### config.mk
export PLATFORM = ihp-sg13g2
export DESIGN_NAME = regf_wb_arbiter
export DESIGN_NICKNAME = d
export VERILOG_FILES = /design/src/rtl/regf_wb_arbiter.sv
export SDC_FILE = /design/constraint.sdc
export NUM_CORES = 1
export LEC_CHECK = 0
export ABC_AREA = 0
export BUFFER_PORTS_ARGS = -buffer_cell sg13g2_buf_2
export CELL_PAD_IN_SITES_DETAIL_PLACEMENT = 0
export CELL_PAD_IN_SITES_GLOBAL_PLACEMENT = 1
export CORE_ASPECT_RATIO = 0.9
export CORE_MARGIN = 35
export CORE_UTILIZATION = 40
export CTS_BUF_LIST = sg13g2_buf_8
export DETAILED_ROUTE_END_ITERATION = 12
export PLACE_DENSITY = 0.92
export SLEW_MARGIN = 20
export SYNTH_ARGS = -nofsm -noshare
export SYNTH_HDL_FRONTEND = slang
export SYNTH_SLANG_ARGS = --single-unit
### constraint.sdc
create_clock -name clk -period 2.7 [get_ports clk]
set_clock_uncertainty 0.15 [all_clocks]
set_input_delay 0 -clock clk [delete_from_list [all_inputs] [get_ports clk]]
set_output_delay 0 -clock clk [all_outputs]
set_load 0.02 [all_outputs]
### src/rtl/regf_wb_arbiter.sv
// ---------------------------------------------------------------------------
// regf_wb_arbiter
//
// Write-port controller for the pipeline register file.
//  * Arbitrates among NUM_REQ writeback sources for the single register-file
//    write port and registers the winner onto regf_we / rd_s / rd_v.
//  * Keeps a 32-entry busy scoreboard: dispatch sets a bit, a committed
//    writeback clears it. Issue logic uses it for RAW hazard checks.
//
// Configuration macro:
//   REGF_ARB_FIXED_PRIO_EN  defined   -> fixed priority, lowest valid index wins
//                           undefined -> round-robin starting at an internal
//                                        pointer (default build)
//
// Ports:
//   clk, rst                 clock, synchronous active-high reset
//   req_valid [NUM_REQ]      requester i has a writeback pending
//   req_rd    [NUM_REQ*5]    destination of requester i at [5i+4:5i]
//   req_data  [NUM_REQ*32]   value of requester i at [32i+31:32i]
//   req_ready [NUM_REQ]      one-hot grant (combinational from req_valid)
//   disp_valid, disp_rd      dispatch allocates destination disp_rd
//   regf_we, rd_s, rd_v      registered register-file write port
//   busy [32]                scoreboard, bit r = write to xr outstanding
//
// Handshake: a transfer happens on a rising edge where
// req_valid[i] && req_ready[i]. req_ready depends combinationally on
// req_valid; a requester must never derive req_valid from req_ready, and
// once valid it holds valid/rd/data stable until its transfer. The grant is
// forced low while rst is high, so nothing transfers during reset.
// ---------------------------------------------------------------------------
module regf_wb_arbiter #(
  parameter int NUM_REQ = 3
) (
  input  logic                  clk,
  input  logic                  rst,
  input  logic [NUM_REQ-1:0]    req_valid,
  input  logic [NUM_REQ*5-1:0]  req_rd,
  input  logic [NUM_REQ*32-1:0] req_data,
  output logic [NUM_REQ-1:0]    req_ready,
  input  logic                  disp_valid,
  input  logic [4:0]            disp_rd,
  output logic                  regf_we,
  output logic [4:0]            rd_s,
  output logic [31:0]           rd_v,
  output logic [31:0]           busy
);

  localparam int IDX_W = (NUM_REQ > 1) ? $clog2(NUM_REQ) : 1;
  localparam logic [IDX_W-1:0] LAST_IDX = IDX_W'(NUM_REQ - 1);
  localparam logic [IDX_W:0]   NUM_REQ_W = (IDX_W + 1)'(NUM_REQ);

  // -------------------------------------------------------------------------
  // Search start pointer
  // -------------------------------------------------------------------------
  logic [IDX_W-1:0] w_ptr;
  logic             w_found;
  logic [IDX_W-1:0] w_gidx;
  logic             w_xfer;

`ifdef REGF_ARB_FIXED_PRIO_EN
  // Fixed priority: the search always starts at requester 0.
  assign w_ptr = '0;
`else
  logic [IDX_W-1:0] r_ptr;

  // After a grant to g the search resumes at g+1, so every requester that
  // stays valid is served within NUM_REQ cycles.
  always_ff @(posedge clk) begin
    if (rst) begin
      r_ptr <= '0;
    end else if (w_xfer) begin
      r_ptr <= (w_gidx == LAST_IDX) ? '0 : w_gidx + 1'b1;
    end
  end

  assign w_ptr = r_ptr;
`endif

  // -------------------------------------------------------------------------
  // Winner search: first valid requester at or after w_ptr, wrapping.
  // -------------------------------------------------------------------------
  always_comb begin
    logic [IDX_W:0] idx;
    idx     = '0;
    w_found = 1'b0;
    w_gidx  = '0;
    for (int k = 0; k < NUM_REQ; k++) begin
      idx = {1'b0, w_ptr} + (IDX_W + 1)'(k);
      if (idx >= NUM_REQ_W) begin
        idx = idx - NUM_REQ_W;
      end
      if (!w_found && req_valid[idx[IDX_W-1:0]]) begin
        w_found = 1'b1;
        w_gidx  = idx[IDX_W-1:0];
      end
    end
  end

  // A grant issued during reset would be lost, so suppress it entirely.
  assign w_xfer = w_found && !rst;

  // -------------------------------------------------------------------------
  // One-hot grant and selected payload
  // -------------------------------------------------------------------------
  logic [NUM_REQ-1:0] w_grant;
  logic [4:0]         w_sel_rd;
  logic [31:0]        w_sel_data;

  always_comb begin
    w_grant    = '0;
    w_sel_rd   = '0;
    w_sel_data = '0;
    for (int i = 0; i < NUM_REQ; i++) begin
      if (w_gidx == IDX_W'(i)) begin
        w_grant[i] = w_xfer;
        w_sel_rd   = req_rd[i*5 +: 5];
        w_sel_data = req_data[i*32 +: 32];
      end
    end
  end

  assign req_ready = w_grant;

  // -------------------------------------------------------------------------
  // Busy scoreboard next state
  // -------------------------------------------------------------------------
  logic [31:0] r_busy;
  logic [31:0] w_busy_nxt;
  logic        w_clr_en;
  logic        w_set_en;

  assign w_clr_en = w_xfer && (w_sel_rd != 5'd0);
  assign w_set_en = disp_valid && (disp_rd != 5'd0);

  always_comb begin
    w_busy_nxt = r_busy;
    if (w_clr_en) begin
      w_busy_nxt[w_sel_rd] = 1'b0;
    end
    // Applied after the clear: a new producer for the same register
    // supersedes the one that is retiring this cycle.
    if (w_set_en) begin
      w_busy_nxt[disp_rd] = 1'b1;
    end
    w_busy_nxt[0] = 1'b0;
  end

  // -------------------------------------------------------------------------
  // Write stage and scoreboard registers
  // -------------------------------------------------------------------------
  logic        r_regf_we;
  logic [4:0]  r_rd_s;
  logic [31:0] r_rd_v;

  always_ff @(posedge clk) begin
    if (rst) begin
      r_regf_we <= 1'b0;
      r_rd_s    <= '0;
      r_rd_v    <= '0;
      r_busy    <= '0;
    end else begin
      // Writes to x0 are consumed but never reach the register file.
      r_regf_we <= w_clr_en;
      if (w_xfer) begin
        r_rd_s <= w_sel_rd;
        r_rd_v <= w_sel_data;
      end
      r_busy <= w_busy_nxt;
    end
  end

  assign regf_we = r_regf_we;
  assign rd_s    = r_rd_s;
  assign rd_v    = r_rd_v;
  assign busy    = r_busy;

endmodule
**Word level (Yosys, flattened, before mapping)**

Index checks and enable logic that the tools add are counted.

- Logic and storage cells: 71
- Output and inout bits: 73
- Register bits after elaboration: 72
- Bits of input ports: 122

- Reductions and logical operators: 13
- Equality and inequality tests: 2
- Bitwise gates (word level): 3
- Mux-type cells: 31
- $add $sub $neg: 6
- $lt $le $gt $ge: 10

Operator list:

| cell | number |
|---|---|
| $mux 32 | 5 |
| $and 32x32->32 | 1 |
| $not 32->32 | 1 |
| $or 32x32->32 | 1 |
| $mux 5 | 3 |
| $mux 2 | 7 |
| $lt 5x6->1 const B | 2 |
| $mux 1 | 11 |
| $demux 1 s5 | 2 |
| $ge 5x1->1 const B | 2 |
| $reduce_bool 5->1 | 2 |
| $lt 2x3->1 const B | 3 |
| $logic_and 1x1->1 | 7 |
| $bmux 1 s2 | 3 |
| $ge 3x2->1 const B | 2 |
| $sub 2x2->2 const B | 3 |
| $add 2x1->3 const B | 1 |
| $add 2x2->3 const B | 1 |
| $logic_not 1->1 | 3 |
| $add 2x1->2 const B | 1 |
| $eq 2x1->1 const B | 1 |
| $eq 2x2->1 const B | 1 |
| $ge 2x2->1 const B | 1 |
| $logic_not 2->1 | 1 |

**Longest topological paths before layout**

Gate-level depths: netlist of run 1.

- Depth after elaboration: 24
- Gate-level depth with buffers: 9
- Depth with buffers taken out: 6

**Worst setup path before layout of run 1**

No wires, ideal clock.

- Path type: flip-flop to flip-flop
- Start point: register r_ptr[0]
- End point: register r_busy[8] (netlist: busy[8])
- Data required time: 2.426 ns
- Cell stages (with the launch flop): 10
- Period minus slack after synthesis: 1.425 ns
- Library setup time: 0.124 ns
- Setup slack: 1.275 ns
- Path buffers: 3
- Data arrival time: 1.152 ns
- Cells stage by stage: dfrbpq_1 -> nand3b_1 -> and3_2 -> or2_1 -> buf_4 -> a221oi_1 -> buf_4 -> buf_8 -> and4_1 -> a21oi_1

- Word-level cells in the longest chain between the ends: 24
- Elaborated cells between the ends (all ways): 46
- Classes of those cells: 5 x add/sub; 5 x order compare; 2 x eq/ne; 22 x mux; 3 x bitwise; 9 x reduce/logical

Ends and longest elaborated chain:

| what | RTL line | RTL |
|---|---|---|
| start, declared | 64 | `logic [IDX_W-1:0] r_ptr;` |
| start signal, assigned | 72 | `r_ptr <= (w_gidx == LAST_IDX) ? '0 : w_gidx + 1'b1;` |
| branches (longest 21 deep; another with $add 2x1->3) | - |  |
| $mux 32 * | 137 | `if (w_clr_en) begin` |
| $or 32x32->32 (no line) | - |  |
| $mux 32 * | 142 | `if (w_set_en) begin` |
| end signal, assigned | 168 | `r_busy <= w_busy_nxt;` |
| end, declared | 127 | `logic [31:0] r_busy;` |

Mark *: on every way between the ends. The select of a mux whose other input is x is not followed.
A chain may end at the register's enable or synchronous reset.

**Worst setup path in the final report of run 1**

- Start point: register r_ptr[0]
- End point: register r_rd_v[5] (netlist: rd_v[5])

- Word-level cells in the longest chain between the ends: 15
- Elaborated cells between the ends (all ways): 34
- Classes of those cells: 5 x add/sub; 3 x order compare; 2 x eq/ne; 18 x mux; 6 x reduce/logical

Ends and longest elaborated chain:

| what | RTL line | RTL |
|---|---|---|
| branches (longest 15 deep; another with $add 2x1->3) | - |  |
| end signal, assigned | 166 | `r_rd_v <= w_sel_data;` |
| end, declared | 153 | `logic [31:0] r_rd_v;` |

Several ways; the timed one is not identified. The select of a mux whose other input is x is not followed.

==> results of run 1 <==
==> cells by family (layout without fill, tap and decap cells) <==
family	count (synthesis)	count (layout)	synth area share (%)
buf+inv	41	341	4.99
flops	71	71	50.3
simple gates	139	139	19.0
compound gates	178	178	25.5
other cells	2	72	0.210
==> repair_timing <==
| action | 4_1_cts | 5_1_grt |
|---|---|---|
| resized for setup | 0 | 0 |
| setup buffers | 0 | 0 |
| hold buffers | 76 | 0 |
| hold endpoints to repair | 46 | 0 |
==> area by class of cell <==
type                       instances  area (µm²)  share of cell area, %
clock buffer                      17         401                   3.70
clock inverter                     9        49.0                  0.452
inverter                           5        27.2                  0.251
multi-input combinational        317        3080                   28.4
sequential                        71        3480                   32.1
tie                               72         523                   4.82
timing repair buffer             310        3290                   30.3
==> where the power goes <==
part | switching [mW] | internal, mW
combinational | 0.255 | 0.234
clock | 0.311 | 0.468
sequential | 0.0222 | 1.50
total | 0.588 | 2.20
==> per-stage QoR <==
stage | instance area (µm²) | utilization, %
after floorplan | 7420 | -
after detailed placement | 9160 | 54.8
after global routing | 10800 | 64.9
after CTS | 10800 | 64.9
final | 10800 | 64.9
after global placement | 9160 | 54.8
==> worst max path at each step <==
stage,start,slack (ns),cells after the start,to
global route,r_ptr[0],0.29,7,busy[9]
CTS,r_ptr[0],0.42,7,busy[9]
finish,r_ptr[0],0.41,8,rd_v[5]
detailed placement,r_ptr[0],0.68,7,busy[10]
floorplan,r_ptr[0],1.27,9,busy[8]
global placement,r_ptr[0],0.75,7,busy[8]
==> placed cells by master (no fill, tap or decap), types with 5 or more instances in the layout <==
cell type / instances
a21o_1: 7
a21oi_1: 38
a22oi_1: 59
and2_1: 9
and4_1: 5
buf_1: 40
buf_2: 194
buf_8: 17
dfrbpq_1: 71
dlygate4sd3_1: 76
inv_1: 14
nand2_1: 19
nand3_1: 5
nand4_1: 5
nor2_1: 27
nor2b_1: 11
nor3_1: 32
o21ai_1: 71
tiehi: 71
==> registers in the layout (all words and copies together), names as in the netlist <==
signal and cells:
rd_v 32, rd_s 5, r_ptr 2, busy 31, regf_we 1
==> critical path, delay by kind of cell (launching register included) <==
family          cells  cell delay [ns]
compound gates      3             0.42
simple gates        2             0.34
flops               1             0.24
buf+inv             3             1.02
==> per-layer routing <==
layer | GRT usage (%) | part of all wire (%)
Metal2 | 21.5 | 54
Metal4 | 0.304 | 5.1
Metal5 | 0 | 0
Metal3 | 12.1 | 41
==> summary.md, run 1 <==
| Metric | Value |
|---|---|
| Status | finished, violations left |
| Failing checks | max-fanout violations |
| Fin nets | 916 |
| Hold_sp | req_rd[4] |
| First-pass GRT wire length | 36.5 mm |
| DIE HEIGHT | 195 µm |
| Share of cells above drive strength 1 | 27.5% |
| Crit end category | register |
| Cell Chain, Critical Path | nor2b_1, o21ai_1, and3_1, buf_1, a22oi_1, dlygate4sd3_1, o21ai_1, dlygate4sd3_1 |
| Pwr Total | 2.79 mW |
| CTS tree | done |
| Post-synth top area share | 50.3% |
| Seq/Total Area, Yosys | 50.3% |
| Worst Reg-to-Reg Cells | 8 |
| Initial antenna violation count | 0 |
| Hold Vio Cnt, Final | 0 |
| Post-synth top cells | dfrbpq_1 (71), o21ai_1 (71), a22oi_1 (59) |
| Worst Hold Endpoint | busy[1] |
| Core ar. | 0.0167 mm² |
| # IOs | 195 |
| Post-Syn Area | 0.00691 mm² |
| Die ar. | 0.0406 mm² |
| GRT Total Usage | 8.27% |
| Ant diodes | 0 |
| Hold Slack | 0.0193 ns |
| Mapped Cells | 431 |
| CTS Root Cell | buf_8 |
| Worst Hold Path Cells | 5 |
| Area leader, netlist | dfrbpq_1 |
| Max FO, Critical Path | 8 |
| Crit path max-delay cell type | dlygate4sd3_1 |
| Post-synth cell types | 30 |
| Largest net degree at the start of global routing | 17 |
| Metal4 WL | 1.32 mm |
| Placed cells | 699 |
| Post-route DRC | 0 |
| Worst Hold Class | in2reg |
| Max-fanout violation count | 1 |
| Worst reg2reg startpoint | r_ptr[0] |
| Final ANT Viol Nets | 0 |
| Final worst slack | 0.409 ns |
| Pre-CTS WS | 0.676 ns |
| Starting Density | 41.4% |
| Slew HR | 73.7% |
| GPL Wtd Cong | 0.601 |
| Avg Cell Area, Syn | 16.0 µm² |
| Worst-margin pin slew | 0.661 ns |
| Final period utilization | 84.9% |
| Wire length on Metal3 | 10.6 mm |
| Top cells by area, synth | dfrbpq_1 (50%), o21ai_1 (9.3%), a22oi_1 (9.3%), a21oi_1 (5.0%), nor3_1 (4.2%) |
| Tapcell Cnt | 0 |
| Clk buf depth | 2 |
| Area grow syn2layout | 56.9% |
| Num CTS Buffers | 17 |
| RSZ-0062 raised after global routing | no |
| Wire per inst | 32.5 µm |
| Critical Path Max Stage Delay | 0.41 ns |
| Htree depth | 4 |
| DR iter-0 viols | 324 |
| Via Count | 4727 |
| Post-Route WL | 26.1 mm |
| Vias in the first global route | 4689 |
| Clk slew on worst S/H paths | 0.03 ns |
| Final Non-Filler Cells | 801 |
| Critical Path RT | 2.66 ns |
| Vias per Instance | 5.90 |
| Top FF cell, synth | dfrbpq_1 |
| Total global routing overflow | 0 |
| Fillers | 845 |
| Yosys warnings | 1 |
| First drt pass iteration count | 5 |
| R2r endpoint | rd_v[5] |
| Pwr dens | 257 mW/mm² |
| Worst path arrival time | 2.25 ns |
| Max-capacitance violation count | 0 |
| Synth Register Bits | 71 |
| Setup_tns | 0 ns |
| Die W | 209 µm |
| Max-slew violation count | 0 |
| Kind of critical path | reg2reg |
| Metal2 WL | 14.1 mm |
| Dpl hpwl | 20.4 mm |
| Clock Latency Late Sink | 0.23 ns |
| R2r setup slk | 0.41 ns |
| Pleak | 449 nW |
| Final setup vio count | 0 |
| Worst setup SP type | register |
| Max VDD drop | 2.83 mV |
| PortBufs | 193 |
| F_max | 436 MHz |
| Minimum clock period | 2.29 ns |
| Number of placement rows | 32 |
| Clock sinks | 71 |
Note: power is estimated with default switching activity, not from simulation.
==> inputs of run 2 (changes only) <==
--- a/config.mk
+++ b/config.mk
@@ -11,10 +11,10 @@
 export CELL_PAD_IN_SITES_GLOBAL_PLACEMENT = 1
 export CORE_ASPECT_RATIO = 0.9
 export CORE_MARGIN = 35
-export CORE_UTILIZATION = 40
+export CORE_UTILIZATION = 37
 export CTS_BUF_LIST = sg13g2_buf_8
 export DETAILED_ROUTE_END_ITERATION = 12
-export PLACE_DENSITY = 0.92
+export PLACE_DENSITY = 0.86
 export SLEW_MARGIN = 20
 export SYNTH_ARGS = -nofsm -noshare
 export SYNTH_HDL_FRONTEND = slang
==> constraint.sdc (replaced) <==
create_clock -name clk -period 2.2 [get_ports clk]
set_clock_uncertainty 0.15 [all_clocks]
set_input_delay 0 -clock clk [delete_from_list [all_inputs] [get_ports clk]]
set_output_delay 0 -clock clk [all_outputs]
set_load 0.02 [all_outputs]
==> summary.md, run 2 (synthesis results as in run 1) <==
| Metric | Value |
|---|---|
| Core ar. | 0.0180 mm² (was 0.0167 mm²) |
| Placed cell area | 0.00916 mm² (about the same) |
| Worst Hold Class | in2reg (unchanged) |
| Buf/Inv on CP | 4 (was 3) |
| Worst setup SP type | register (unchanged) |
| Worst path arrival time | 2.01 ns (was 2.25 ns) |
| GPL Wtd Cong | 0.605 (was 0.601) |
| Max-slew violation count | 0 (unchanged) |
| CP dominant cell by count | buf_1 |
| Critical Path RT | 2.15 ns (was 2.66 ns) |
| Worst Hold Endpoint | busy[18] (was busy[1]) |
| Num CTS Buffers | 17 (unchanged) |
| Stages on worst setup path | 9 (was 8) |
| F_max | 487 MHz (was 436 MHz) |
| Cell Chain, Critical Path | nand2b_2, a21o_1, a21oi_2, buf_1, buf_1, buf_1, a22oi_1, o21ai_1, dlygate4sd3_1 (was nor2b_1, o21ai_1, and3_1, buf_1, a22oi_1, dlygate4sd3_1, o21ai_1, dlygate4sd3_1) |
| Max-fanout violation count | 1 (unchanged) |
| Minimum clock period | 2.05 ns (was 2.29 ns) |
| # IOs | 195 (unchanged) |
| Post-Route WL | 25.4 mm (was 26.1 mm) |
| Fin nets | 914 (was 916) |
| Initial antenna violation count | 0 (unchanged) |
| CTS Root Cell | buf_8 (unchanged) |
| Post-route DRC | 0 (unchanged) |
| Kind of critical path | reg2reg (unchanged) |
| Worst-margin pin slew | 0.418 ns (was 0.661 ns) |
| Clock Latency Late Sink | 0.22 ns (was 0.23 ns) |
| R2r endpoint | rd_v[27] (was rd_v[5]) |
| Wire per inst | 31.8 µm (was 32.5 µm) |
| Dpl hpwl | 20.6 mm (was 20.4 mm) |
| Pre-CTS WS | 0.376 ns (was 0.676 ns) |
| Post-CTS setup buffers | 0 (unchanged) |
| CTS tree | done (unchanged) |
| GRT Total Usage | 7.76% (was 8.27%) |
| Final Non-Filler Cells | 799 (was 801) |
| Clk buf depth | 2 (unchanged) |
| Crit end category | register (unchanged) |
| Max FO, Critical Path | 8 (unchanged) |
| Max FFs per register | 32 (unchanged) |
| R2r setup slk | 0.15 ns (was 0.41 ns) |
| Htree depth | 4 (unchanged) |
| Status | finished, violations left (unchanged) |
| Share of cells above drive strength 1 | 27.7% (was 27.5%) |
| Max-capacitance violation count | 0 (unchanged) |
| Max VDD drop | 5.45 mV (was 2.83 mV) |
| Pwr dens | 314 mW/mm² (was 257 mW/mm²) |
| Final ANT Viol Nets | 0 (unchanged) |
| Failing checks | max-fanout violations (unchanged) |
| Die W | 214 µm (was 209 µm) |
| PortBufs | 193 (unchanged) |
| Worst Reg-to-Reg Cells | 9 (was 8) |
| Critical Path Max Stage Delay | 0.40 ns (was 0.41 ns) |
| Starting Density | 38.5% (was 41.4%) |
| DIE HEIGHT | 200 µm (was 195 µm) |
| Pleak | 525 nW (was 449 nW) |
| Ant diodes | 0 (unchanged) |
| Tapcell Cnt | 0 (unchanged) |
| RSZ-0062 raised after global routing | no (unchanged) |
| Setup_tns | 0 ns (unchanged) |
| First-pass GRT wire length | 36.0 mm (was 36.5 mm) |
| Clock sinks | 71 (unchanged) |
| Area grow syn2layout | 56.3% (was 56.9%) |
| Placed cells | 700 (was 699) |
| Hold Vio Cnt, Final | 0 (unchanged) |
| Number of placement rows | 33 (was 32) |
| Top cell family by delay on the critical path | buffers and inverters (unchanged) |
| Fin util | 60.2% (was 64.9%) |
| First drt pass iteration count | 5 (unchanged) |
| Worst Hold Path Cells | 5 (unchanged) |
| Design Area, Final | 0.0108 mm² (about the same) |
| Commonest non-fill, non-tap cell in the layout | buf_2 (unchanged) |
| Worst reg2reg startpoint | r_ptr[1] (was r_ptr[0]) |
| Final period utilization | 93.3% (was 84.9%) |
| DR iter-0 viols | 284 (was 324) |
| Via Count | 4591 (was 4727) |
| Final worst slack | 0.148 ns (was 0.409 ns) |
| Hold Slack | 0.0211 ns (was 0.0193 ns) |
| Pwr Total | 3.40 mW (was 2.79 mW) |
| Hold_sp | disp_rd[4] (was req_rd[4]) |
| Clk slew on worst S/H paths | 0.03 ns (about the same) |
| Slew HR | 83.3% (was 73.7%) |
| Die ar. | 0.0428 mm² (was 0.0406 mm²) |
| Final setup vio count | 0 (unchanged) |
| Largest net degree at the start of global routing | 17 (unchanged) |
| Vias in the first global route | 4664 (was 4689) |
| Crit path max-delay cell type | dlygate4sd3_1 (unchanged) |
| Vias per Instance | 5.75 (was 5.90) |
| Total global routing overflow | 0 (unchanged) |
| Most frequent cells in the layout | buf_2 (193), dlygate4sd3_1 (73), o21ai_1 (71), dfrbpq_1 (71), tiehi (71) (was buf_2 (194), dlygate4sd3_1 (76), o21ai_1 (71), dfrbpq_1 (71), tiehi (71)) |
## run 2: worst max path at each step
stage | from | endpoint
floorplan | r_ptr[0] | busy[8]
global placement | r_ptr[0] | busy[9]
detailed placement | r_ptr[0] | busy[9]
CTS | r_ptr[1] | rd_v[16]
global route | r_ptr[0] | rd_v[27]
finish | r_ptr[1] | rd_v[27]
## run 2: metal layers
layer | wire (µm) | vias to the layer above | global-route usage (%)
Metal3 | 10500 | 163 | 11.4
Metal4 | 1150 | 4 | 0.164
Metal2 | 13700 | 2111 | 20.5
Metal5 | 4 | - | 0
Metal1 | - | 2313 | -
## run 2: worst min-delay path: stages
cell	delay, ns
buf_2	0.09
nand2b_1	0.09
nor2_1	0.06
o21ai_1	0.09
a21oi_1	0.03
## run 2: cell type report
cell class              count  area (µm²)
inverters                   5        27.2
fillers                   966        7150
clock inverters             9        49.0
clock buffers              17         401
flip-flops and latches     71        3480
tie cells                  72         523
multi-input cells         317        3080
repair buffers            308        3250
## run 2: timing repair
| action | 4_1_cts | 5_1_grt |
|---|---|---|
| hold buffers | 73 | 0 |
| gates resized for setup | 0 | 2 |
| setup endpoints to repair | 0 | 4 |
| endpoints found under the hold margin | 49 | 0 |
## run 2: where the power goes
part / internal, mW / total [mW] / switching [mW]
sequential: 1.84 / 1.87 / 0.0249
clock: 0.574 / 0.943 / 0.369
combinational: 0.284 / 0.590 / 0.306
==> inputs of run 3 (changes only) <==
--- a/config.mk
+++ b/config.mk
@@ -6,14 +6,14 @@
 export NUM_CORES = 1
 export LEC_CHECK = 0
 export ABC_AREA = 0
-export BUFFER_PORTS_ARGS = -buffer_cell sg13g2_buf_2
 export CELL_PAD_IN_SITES_DETAIL_PLACEMENT = 0
 export CELL_PAD_IN_SITES_GLOBAL_PLACEMENT = 1
 export CORE_ASPECT_RATIO = 0.9
 export CORE_MARGIN = 35
-export CORE_UTILIZATION = 37
+export CORE_UTILIZATION = 48
 export CTS_BUF_LIST = sg13g2_buf_8
 export DETAILED_ROUTE_END_ITERATION = 12
+export DONT_BUFFER_PORTS = 1
 export PLACE_DENSITY = 0.86
 export SLEW_MARGIN = 20
 export SYNTH_ARGS = -nofsm -noshare
==> summary.md, run 3 (synthesis results as in run 1) <==
| Metric | Value |
|---|---|
| GPL Wtd Cong | 0.626 (was 0.605) |
| Vias per Instance | 6.59 (was 5.75) |
| Sequential Area | 0.00348 mm² (unchanged) |
| Final period utilization | 96.4% (was 93.3%) |
| Starting Density | 50.0% (was 38.5%) |
| Largest net degree at the start of global routing | 17 (unchanged) |
| R2r endpoint | busy[9] (was rd_v[27]) |
| Hold Vio Cnt, Final | 0 (unchanged) |
| Die W | 197 µm (was 214 µm) |
| Area of the multi-input gates | 0.00308 mm² (about the same) |
| Dpl hpwl | 18.2 mm (was 20.6 mm) |
| DIE HEIGHT | 184 µm (was 200 µm) |
| Final setup vio count | 0 (unchanged) |
| Worst Hold Endpoint | regf_we (was busy[18]) |
| Tapcell Cnt | 0 (unchanged) |
| Clk buf depth | 2 (unchanged) |
| Final ANT Viol Nets | 0 (unchanged) |
| CTS Root Cell | buf_8 (unchanged) |
| Initial antenna violation count | 0 (unchanged) |
| Minimum clock period | 2.12 ns (was 2.05 ns) |
| Max FO, Critical Path | 9 (was 8) |
| GRT Total Usage | 8.65% (was 7.76%) |
| F_max | 472 MHz (was 487 MHz) |
| Setup crit start | req_valid[1] (was r_ptr[1]) |
| Critical Path RT | 2.15 ns (about the same) |
| Pleak | 344 nW (was 525 nW) |
| Commonest non-fill, non-tap cell in the layout | dlygate4sd3_1 (was buf_2) |
| Number of placement rows | 29 (was 33) |
| Final Non-Filler Cells | 634 (was 799) |
| Clk slew on worst S/H paths | 0.03 ns (about the same) |
| Post-route DRC | 0 (unchanged) |
| Max-capacitance violation count | 0 (unchanged) |
| Most frequent cells in the layout | dlygate4sd3_1 (94), o21ai_1 (71), dfrbpq_1 (71), tiehi (71), a22oi_1 (59) (was buf_2 (193), dlygate4sd3_1 (73), o21ai_1 (71), dfrbpq_1 (71), tiehi (71)) |
| Pwr dens | 350 mW/mm² (was 314 mW/mm²) |
| Worst Hold Class | in2reg (unchanged) |
| Worst Hold Path Cells | 3 (was 5) |
| Setup_tns | 0 ns (unchanged) |
| R2r setup slk | 0.09 ns (was 0.15 ns) |
| Hold_sp | req_valid[0] (was disp_rd[4]) |
| Area grow syn2layout | 36.9% (was 56.3%) |
| PortBufs | 0 (was 193) |
| Failing checks | max-fanout violations (unchanged) |
| Clock Latency Late Sink | 0.23 ns (was 0.22 ns) |
| Kind of critical path | in2reg (was reg2reg) |
| Total global routing overflow | 0 (unchanged) |
| Vias in the first global route | 4175 (was 4664) |
| Worst setup SP type | input port (was register) |
| Core ar. | 0.0138 mm² (was 0.0180 mm²) |
| Pwr Total | 3.31 mW (was 3.40 mW) |
| Max-fanout violation count | 1 (unchanged) |
| # IOs | 195 (unchanged) |
| Wire per inst | 38.2 µm (was 31.8 µm) |
| Crit end category | register (unchanged) |
| Ant diodes | 0 (unchanged) |
| Via Count | 4178 (was 4591) |
| First drt pass iteration count | 4 (was 5) |
| Worst-margin pin slew | 0.302 ns (was 0.418 ns) |
| Max VDD drop | 6.16 mV (was 5.45 mV) |
| Worst path arrival time | 2.08 ns (was 2.01 ns) |
| Worst Reg-to-Reg Cells | 9 (unchanged) |
| Slew HR | 88.0% (was 83.3%) |
| Metal4 WL | 1.21 mm (was 1.15 mm) |
| Post-Route WL | 24.2 mm (was 25.4 mm) |
| Wire length on Metal3 | 10.4 mm (was 10.5 mm) |
| DR iter-0 viols | 312 (was 284) |
| Max FFs per register | 32 (unchanged) |
| Pre-CTS WS | 0.396 ns (was 0.376 ns) |
| Die ar. | 0.0361 mm² (was 0.0428 mm²) |
| Num CTS Buffers | 17 (unchanged) |
| Clock sinks | 71 (unchanged) |
| Status | finished, violations left (unchanged) |
| Fin nets | 749 (was 914) |
| Htree depth | 4 (unchanged) |
| First-pass GRT wire length | 34.1 mm (was 36.0 mm) |
| Share of cells above drive strength 1 | 5.52% (was 27.7%) |
| CTS tree | done (unchanged) |
| Hold Slack | 0.0122 ns (was 0.0211 ns) |
| Placed cells | 507 (was 700) |
| Max-slew violation count | 0 (unchanged) |
| Fillers | 646 (was 966) |
| Metal2 WL | 12.6 mm (was 13.7 mm) |
| Final worst slack | 0.0793 ns (was 0.148 ns) |
| Worst reg2reg startpoint | r_ptr[0] (was r_ptr[1]) |
-- run 3: changes by cell type in the layout (fill, tap and decap cells not counted), sizes merged --
cell         before  now
dlygate4sd3      73   94
buf             252   66
-- run 3: layout make-up --
class                   count  area share (%)
tie cells                  72            5.52
clock inverters             9           0.518
multi-input cells         317            32.6
repair buffers            143            20.1
clock buffers              17            4.24
inverters                   5           0.288
flip-flops and latches     71            36.8
-- run 3: timing repair --
item                                    CTS  global route
resized for setup                         0             6
setup buffers                             0             7
hold buffers                             93             1
endpoints found under the setup margin    0            18
endpoints found under the hold margin    66             1
-- run 3: critical path: stages --
cell	delay [ns]
dlygate4sd3_1	0.39
nor3_1	0.18
dlygate4sd3_1	0.44
and2_1	0.11
buf_1	0.17
buf_1	0.19
a22oi_1	0.11
o21ai_1	0.08
dlygate4sd3_1	0.41
-- run 3: power breakdown --
| group | total, mW | internal (mW) | switching, mW |
|---|---|---|---|
| Combinational | 0.433 | 0.213 | 0.220 |
| Clock | 0.945 | 0.574 | 0.371 |
| Sequential | 1.93 | 1.84 | 0.0886 |
-- run 3: how the worst max path moves through the flow --
stage | to | slack [ns] | cells past startpoint
detailed placement | busy[9] | 0.40 | 7
CTS | busy[9] | 0.01 | 8
finish | rd_v[22] | 0.08 | 9
global route | rd_v[6] | -0.02 | 8
floorplan | busy[8] | 0.77 | 9
global placement | busy[9] | 0.46 | 7
-- run 3: per-layer routing --
metal | GRT usage, % | part of all wire [%]
Metal4 | 0.395 | 5.0
Metal5 | 0 | 0.058
Metal2 | 21.7 | 52
Metal3 | 13.4 | 43
-- run 3: stage by stage --
stage / utilization, % / instance area (µm²)
2_1_floorplan: - / 7420
3_5_place_dp: 53.6 / 7410
5_1_grt: 68.4 / 9460
4_1_cts: 67.8 / 9380
3_3_place_gp: 53.6 / 7410
6_report: 68.4 / 9460
